`config.mk`:
```
export PLATFORM = asap7
export DESIGN_NAME = cache_miss_ctrl
export DESIGN_NICKNAME = d
export VERILOG_FILES = /design/src/rtl/cache_miss_ctrl.sv
export SDC_FILE = /design/constraint.sdc
export NUM_CORES = 1
export LEC_CHECK = 0
export ABC_AREA = 1
export BUFFER_PORTS_ARGS = -buffer_cell BUFx2_ASAP7_75t_R
export CAP_MARGIN = 15
export CORE_ASPECT_RATIO = 1.2
export CORE_MARGIN = 1
export CORE_UTILIZATION = 50
export CORNER = BC
export DETAILED_ROUTE_END_ITERATION = 10
export GPL_ROUTABILITY_DRIVEN = 0
export HOLD_SLACK_MARGIN = 6.0
export PLACE_DENSITY = 0.78
export SLEW_MARGIN = 5
export SYNTH_ARGS = -nofsm -noshare
export SYNTH_HDL_FRONTEND = slang
export SYNTH_SLANG_ARGS = --single-unit
```
`constraint.sdc`:
```
# times in ps, capacitances in fF
create_clock -name clk -period 285 [get_ports clk]
set_clock_uncertainty 20 [all_clocks]
set_input_delay 28.5 -clock clk [delete_from_list [all_inputs] [get_ports clk]]
set_output_delay 28.5 -clock clk [all_outputs]
set_load 5 [all_outputs]
```
`src/rtl/cache_miss_ctrl.sv`:
```
// cache_miss_ctrl
// Miss handler shared by an I-cache and a D-cache in front of one memory
// port. The D side has priority. A dirty D victim is written back first,
// then the missing line is read, then it is written into the cache for
// exactly one cycle. rdy reports, combinationally, that the controller is
// idle and no active request misses.
//
// Ports:
//   clk, rst_n                   clock, async active-low reset
//   i_re/i_addr/i_hit            instruction fetch request and tag match
//   d_re/d_we/d_addr/d_hit       data request and tag match
//   d_dirty/d_victim_tag/_line   D-cache victim information
//   m_rdy/m_rd_line              memory handshake and read data
//   m_re/m_we/m_addr/m_wr_line   memory strobes, line address, write data
//   i_fill_we/d_fill_we          one-cycle cache line write enables
//   fill_line/fill_addr          line data and line address being filled
//   rdy                          all active requests satisfied this cycle
//   i_miss_cnt/d_miss_cnt/wb_cnt saturating event counters
//
// state      | meaning
// IDLE       | serving hits, looking for a miss
// WRITE_BACK | m_we held until memory accepts the dirty victim
// D_READ     | m_re held until memory returns the D line
// I_READ     | m_re held until memory returns the I line
// D_FILL     | one cycle of d_fill_we
// I_FILL     | one cycle of i_fill_we
module cache_miss_ctrl #(
  parameter int ADDR_W = 16,
  parameter int IDX_W  = 6,
  parameter int OFF_W  = 2,
  parameter int LINE_W = 64,
  parameter int CNT_W  = 16,
  localparam int TAG_W = ADDR_W - IDX_W - OFF_W
) (
  input  logic              clk,
  input  logic              rst_n,
  input  logic              i_re,
  input  logic [ADDR_W-1:0] i_addr,
  input  logic              i_hit,
  input  logic              d_re,
  input  logic              d_we,
  input  logic [ADDR_W-1:0] d_addr,
  input  logic              d_hit,
  input  logic              d_dirty,
  input  logic [TAG_W-1:0]  d_victim_tag,
  input  logic [LINE_W-1:0] d_victim_line,
  input  logic              m_rdy,
  input  logic [LINE_W-1:0] m_rd_line,
  output logic              m_re,
  output logic              m_we,
  output logic [ADDR_W-1:0] m_addr,
  output logic [LINE_W-1:0] m_wr_line,
  output logic              i_fill_we,
  output logic              d_fill_we,
  output logic [LINE_W-1:0] fill_line,
  output logic [ADDR_W-1:0] fill_addr,
  output logic              rdy,
  output logic [CNT_W-1:0]  i_miss_cnt,
  output logic [CNT_W-1:0]  d_miss_cnt,
  output logic [CNT_W-1:0]  wb_cnt
);

  typedef enum logic [2:0] {
    IDLE, WRITE_BACK, D_READ, I_READ, D_FILL, I_FILL
  } state_t;

  localparam int LA_W = ADDR_W - OFF_W;

  state_t          state;
  logic [LA_W-1:0] lat_line_addr;  // line address of the miss being serviced
  logic            d_miss, i_miss;
  logic            unused_off_bits;

  assign d_miss = (d_re | d_we) & ~d_hit;
  assign i_miss = i_re & ~i_hit;
  assign rdy    = (state == IDLE) & ~d_miss & ~i_miss;

  // Byte offset inside a line never reaches memory or the fill address.
  assign unused_off_bits = ^{d_addr[OFF_W-1:0], i_addr[OFF_W-1:0]};

  function automatic logic [CNT_W-1:0] sat_inc(input logic [CNT_W-1:0] v);
    return (&v) ? v : v + CNT_W'(1);
  endfunction

  always_ff @(posedge clk or negedge rst_n) begin
    if (!rst_n) begin
      state         <= IDLE;
      lat_line_addr <= '0;
      m_re          <= 1'b0;
      m_we          <= 1'b0;
      m_addr        <= '0;
      m_wr_line     <= '0;
      i_fill_we     <= 1'b0;
      d_fill_we     <= 1'b0;
      fill_line     <= '0;
      fill_addr     <= '0;
      i_miss_cnt    <= '0;
      d_miss_cnt    <= '0;
      wb_cnt        <= '0;
    end else begin
      i_fill_we <= 1'b0;
      d_fill_we <= 1'b0;
      case (state)
        IDLE: begin
          if (d_miss) begin
            lat_line_addr <= d_addr[ADDR_W-1:OFF_W];
            d_miss_cnt    <= sat_inc(d_miss_cnt);
            if (d_dirty) begin
              state     <= WRITE_BACK;
              m_we      <= 1'b1;
              m_addr    <= {d_victim_tag, d_addr[OFF_W +: IDX_W], {OFF_W{1'b0}}};
              m_wr_line <= d_victim_line;
            end else begin
              state  <= D_READ;
              m_re   <= 1'b1;
              m_addr <= {d_addr[ADDR_W-1:OFF_W], {OFF_W{1'b0}}};
            end
          end else if (i_miss) begin
            lat_line_addr <= i_addr[ADDR_W-1:OFF_W];
            i_miss_cnt    <= sat_inc(i_miss_cnt);
            state         <= I_READ;
            m_re          <= 1'b1;
            m_addr        <= {i_addr[ADDR_W-1:OFF_W], {OFF_W{1'b0}}};
          end
        end
        WRITE_BACK: begin
          if (m_rdy) begin
            state  <= D_READ;
            m_we   <= 1'b0;
            m_re   <= 1'b1;
            m_addr <= {lat_line_addr, {OFF_W{1'b0}}};
            wb_cnt <= sat_inc(wb_cnt);
          end
        end
        D_READ, I_READ: begin
          if (m_rdy) begin
            m_re      <= 1'b0;
            fill_line <= m_rd_line;
            fill_addr <= {lat_line_addr, {OFF_W{1'b0}}};
            if (state == D_READ) begin
              state     <= D_FILL;
              d_fill_we <= 1'b1;
            end else begin
              state     <= I_FILL;
              i_fill_we <= 1'b1;
            end
          end
        end
        D_FILL, I_FILL: state <= IDLE;
        default: begin
          state <= IDLE;
          m_re  <= 1'b0;
          m_we  <= 1'b0;
        end
      endcase
    end
  end

endmodule

```
After elaboration in Yosys (flattened, before gate mapping)
Cells that the tools add are included.
- register bits after elaboration: 227
- output and inout port bits: 213
- word-level logic and storage cells: 89
- add/sub/neg operators: 3
- equality and inequality tests: 11
- multiplexer cells: 29
- bitwise logic cells: 14
- reduce and logical (&&, ||, !) cells: 19
- operators by type and width (cell ; count):
    16-bit 2-to-1 mux ; 4
    16-bit by 1-bit adder with 16-bit output, second input constant ; 3
    16-bit AND reduction ; 3
    16-bit case mux with 2 select lines ; 1
    14-bit 2-to-1 mux ; 2
    3-bit AND reduction ; 5
    1-bit 2-to-1 mux ; 14
    3-bit 2-to-1 mux ; 4
    1-bit NOT ; 9
    3-bit case mux with 3 select lines ; 1
    2-bit != test, second input constant ; 4
    4-bit AND reduction ; 2
    3-bit by 2-bit == test with 1-bit output, second input constant ; 2
    3-bit == test, second input constant ; 2
    3-bit != test, second input constant ; 2
    5-bit AND reduction ; 1
    1-bit AND ; 4
    1-bit case mux with 4 select lines ; 1
    2-bit AND reduction ; 2
    2-bit nonzero test ; 2
    2-bit OR reduction ; 2
    4-bit OR reduction ; 1
    3-bit by 1-bit == test with 1-bit output, second input constant ; 1
    3-bit logical NOT ; 1
    other kinds (3) ; 3

Logic depth before layout (Yosys ltp)
- depth after elaboration: 5
- depth in mapped cells: 10
- mapped depth without buffers: 9

Worst setup path after synthesis
Ideal clock, no wire load.
- path kind: reg-to-reg
- start point: reg i_miss_cnt[1]
- end point: reg i_miss_cnt[14]
- setup time: 14.9 ps
- arrival: 198.7 ps
- setup slack: 51.4 ps
- stages on the path, launching flop included: 10
- period minus slack after synthesis: 233.6 ps
- cells stage by stage: DFFASRHQNx1 -> NOR2x2 -> NAND2x2 -> NOR2x2 -> NAND2x2 -> NOR2x2 -> AOI21x1 -> BUFx12f -> OAI21x1 -> NAND2x2
- cells in the longest elaborated chain, start to end: 3
- elaborated cells between the ends (all ways): 4
- those cells by class: add/sub: 1; bitwise: 1; reduce/logical: 2
- ends and longest elaborated chain (item ; RTL line ; text):
    start: declaration ; 58 ; output logic [CNT_W-1:0] i_miss_cnt,
    start signal: assignment ; 120 ; i_miss_cnt <= sat_inc(i_miss_cnt);
    parallel branches: the longest is 3 deep, another holds 16-bit by 1-bit adder with 16-bit output ; n/a ;
Parallel ways; which one is timed is not known.
A chain may end at the register's enable or synchronous reset.

Final worst setup path
- start point: reg state[0]
- end point: reg m_addr[12]
- cells in the longest elaborated chain, start to end: 3
- elaborated cells between the ends (all ways): 7
- those cells by class: eq/ne: 3; mux: 1; reduce/logical: 3
- ends and longest elaborated chain (item ; RTL line ; text):
    start: declaration ; 69 ; state_t state;
    start signal: assignment ; 87 ; state <= IDLE;
    start signal: assignment ; 109 ; state <= WRITE_BACK;
    start signal: assignment ; 114 ; state <= D_READ;
    3-bit by 1-bit == test with 1-bit output or 3-bit logical NOT (tied branches) ; 103 ; case (state)
    2-bit != test (no source line), or another cell as far along ; n/a ;
    3-bit AND reduction (no source line) ; n/a ;
    end signal: assignment ; 111 ; m_addr <= {d_victim_tag, d_addr[OFF_W +: IDX_W], {OFF_W{1'b0}}};
    end signal: assignment ; 116 ; m_addr <= {d_addr[ADDR_W-1:OFF_W], {OFF_W{1'b0}}};
    end signal: assignment ; 123 ; m_addr <= {i_addr[ADDR_W-1:OFF_W], {OFF_W{1'b0}}};
    end: declaration ; 51 ; output logic [ADDR_W-1:0] m_addr,
Several ways; a longest one is shown, not always the timed one.

==> results.cfg <==
[outcome]
outcome = finished, final reports clean

[route]
avgRoutedWirePerCell_microns = 2.34
routed-wl-m4_microns = 1020
drt_first_pass_iters = 4
highest_layer = M7
wl_m2_microns = 1570
route.detailed.vias_per_inst = 6.65
detailroute.wirelength.m3_microns = 3380
routed-via-count = 18124
antenna_left = 0
drt_drc_violations_left = 0
totalWireLength_microns = 6380
first_iter_violations = 339

[floorplan]
row_count = 73
io-pin-count = 390
chipWidth_microns = 18.7
die_area_sq_um = 411
fp.coreArea_sq_um = 328
start_util = 0.509
die_height_microns = 22.0

[grt]
grt_pass1_wl_microns = 7620
grt.total_usage = 0.144
grt_overflow_total = 0
vias_in_the_first_global_route = 14481
grt_max_degree = 71

[sta]
report.final.slew_viol_count = 0
fin_worst_hold_slack_ps = 6.91
tightest_slew_ps = 228
max_freq_mhz = 3630
setup_repair_after_global_routing_missed_its_margin = false
finalHoldViolations = 0
final.period_utilization = 0.966
setup_total_negative_slack_ps = 0
setup_violations = 0
tightest_slew_margin_relative_to_the_limit = 0.289
final.min_clock_period_ps = 275

[placed_design]
number_of_port_buffers = 381
hpwlAfterDp_microns = 3020

[clock_network]
ctsResizeCount = 0
cts_setup_buffers = 0
clk_latency_ps = 72
htreeDepth = 1
ctsLongestPathBuffers = 3
clk_pin_slew_ps = 12
cts_made_buffers = 25
cts_root_buf = BUFx4
cts_num_sinks = 225
hold_buffer_count_at_cts = 389
cts_tree = built

[pwr]
power_density_mw_per_mm2 = 26300
max-vdd-ir-drop_uv = 16100
p_leak_nw = 136

[synth]
synth.yosys.warnings = 1
post_synth_num_cell_types = 33
synth.yosys.seq_area_share = 0.511
syn_area_per_cell_sq_um = 0.140
syn-cell-area_sq_um = 167
syn_inst = 1189
synth_largest_area_cell = DFFASRHQNx1
netlist.area_leader.share = 0.511
ys_seq_elements = 225
ys_top_cells_by_area = DFFASRHQNx1 (51%), AO21x1 (9.7%), AND3x1 (7.6%)

[critical_path]
critical_path_required_ps = 323
crit-reg2reg-launch = state[0]
critPathLaunch = state[0]
cp_cell_sequence = INVx1 -> AND3x1 -> BUFx3 -> INVx1 -> OA211x2 -> BUFx2 -> OAI21x1 -> BUFx2
critPathLaunchType = flop
setup.worst_path.class = reg -> reg
critPathArrivalTime_ps = 314
max_fo_critical_path = 24
critical-path-max-stage-delay_ps = 51
crit_path_top_delay_cell = DFFASRHQNx1
timing.critical_path.to_type = flop

[cells_and_area]
antenna_cells_inserted = 0
drive_gt1_frac = 0.525
num-nets-final = 2746
filler_cell_count = 1048
area_growth_pct = 61.4

[worst_hold_path]
hold_path.startpoint = m_rdy
hold_class = in -> reg

[job]
timing.max_cap.violations = 0
per-layer routing:
metal | vias to the layer above | global-route usage
M1 | 6234 | -
M2 | 9330 | 0.281
M3 | 2199 | 0.315
M4 | 351 | 0.0612
M5 | 6 | 0.0485
M6 | 4 | 0
M7 | - | 0
state kept, by name (all words and copies together) (netlist names):
name           count
fill_line         64
i_fill_we          1
i_miss_cnt        16
d_miss_cnt        16
m_wr_line         64
m_re               1
d_fill_we          1
fill_addr         14
m_addr            14
lat_line_addr     14
m_we               1
wb_cnt            16
state              3
placed cells by master, fill, tap and decap left out, drive strengths merged, types with 7 or more instances in the layout:
cell type	n
AND2	28
AND3	144
AO21	184
AOI21	14
BUF	1231
DFFASRHQN	225
INV	237
NAND2	86
NAND3	8
NOR2	80
OA21	7
OA211	8
OAI21	57
TIEHI	225
XOR2	33
metrics by stage:
step            util  power [mW]  std cells  instance area, sq um  setup WS, ps
5_1_grt        0.821        7.22       2725                   269          1.79
3_5_place_dp   0.630        5.23       1904                   206          38.2
3_3_place_gp   0.630        5.20       1904                   206          39.7
2_1_floorplan      -        4.44       1416                   177          51.4
4_1_cts        0.733        6.51       2330                   240          11.6
6_report       0.821        7.07       2725                   269          9.55
synthesized netlist by cell type:
cell type / n
NAND3x2: 1
OAI22x1: 1
BUFx3: 3
OA211x2: 8
NOR3x1: 2
OR2x2: 1
XOR2x1: 1
AOI211x1: 1
OA21x2: 7
INVx11: 1
AND2x2: 28
NAND2x2: 14
BUFx12f: 2
NOR2x2: 14
BUFx4f: 1
AO21x1: 184
AOI21x1: 14
INVx2: 10
TIELOx1: 1
INVx3: 2
NAND3x1: 7
BUFx6f: 2
TIEHIx1: 1
XNOR2x2: 2
DFFASRHQNx1: 225
AND3x1: 144
OAI21x1: 57
OR4x2: 1
INVx1: 224
NOR2x1: 66
BUFx2: 60
XOR2x2: 32
NAND2x1: 72
power by group:
| part | switching, mW | internal, mW | total [mW] |
|---|---|---|---|
| Clock | 0.417 | 0.480 | 0.897 |
| Sequential | 0.284 | 1.82 | 2.11 |
| Combinational | 2.32 | 1.75 | 4.07 |
area by class of cell:
cell class                 instances  area, sq um  share of cell area
clock buffer                      37         5.50              0.0204
inverter                         237         10.7              0.0398
multi-input combinational        657         65.2               0.242
sequential                       225         85.3               0.317
tap                              146         4.26              0.0158
tie                              229         10.0              0.0372
timing repair buffer            1194         88.2               0.328
logic make-up after synthesis:
| group | after synthesis | synth area share |
|---|---|---|
| xor+xnor | 35 | 0.0337 |
| buf+inv | 305 | 0.0976 |
| compound gates | 272 | 0.158 |
| simple gates | 350 | 0.199 |
| other cells | 2 | 0.000525 |
| flops | 225 | 0.511 |
path summary, 6_finish.rpt:
path / endpoint / slack [ps] / depth (start not counted)
worst max-delay path: m_addr[12] / 10 / 8
worst min-delay path: wb_cnt[15] / 7 / 4
worst max register to register: m_addr[12] / 10 / 8
worst min register to register: wb_cnt[15] / 23 / 1
max in group asynchronous: m_wr_line[20] / 153 / 6
min in group asynchronous: i_miss_cnt[11] / 15 / 6
critical path, delay by kind of cell (launching register included):
family          cells  cell delay [ps]
flops               1               51
compound gates      2               47
simple gates        1               25
buf+inv             5              107
Note: power is estimated with default switching activity, not from simulation.
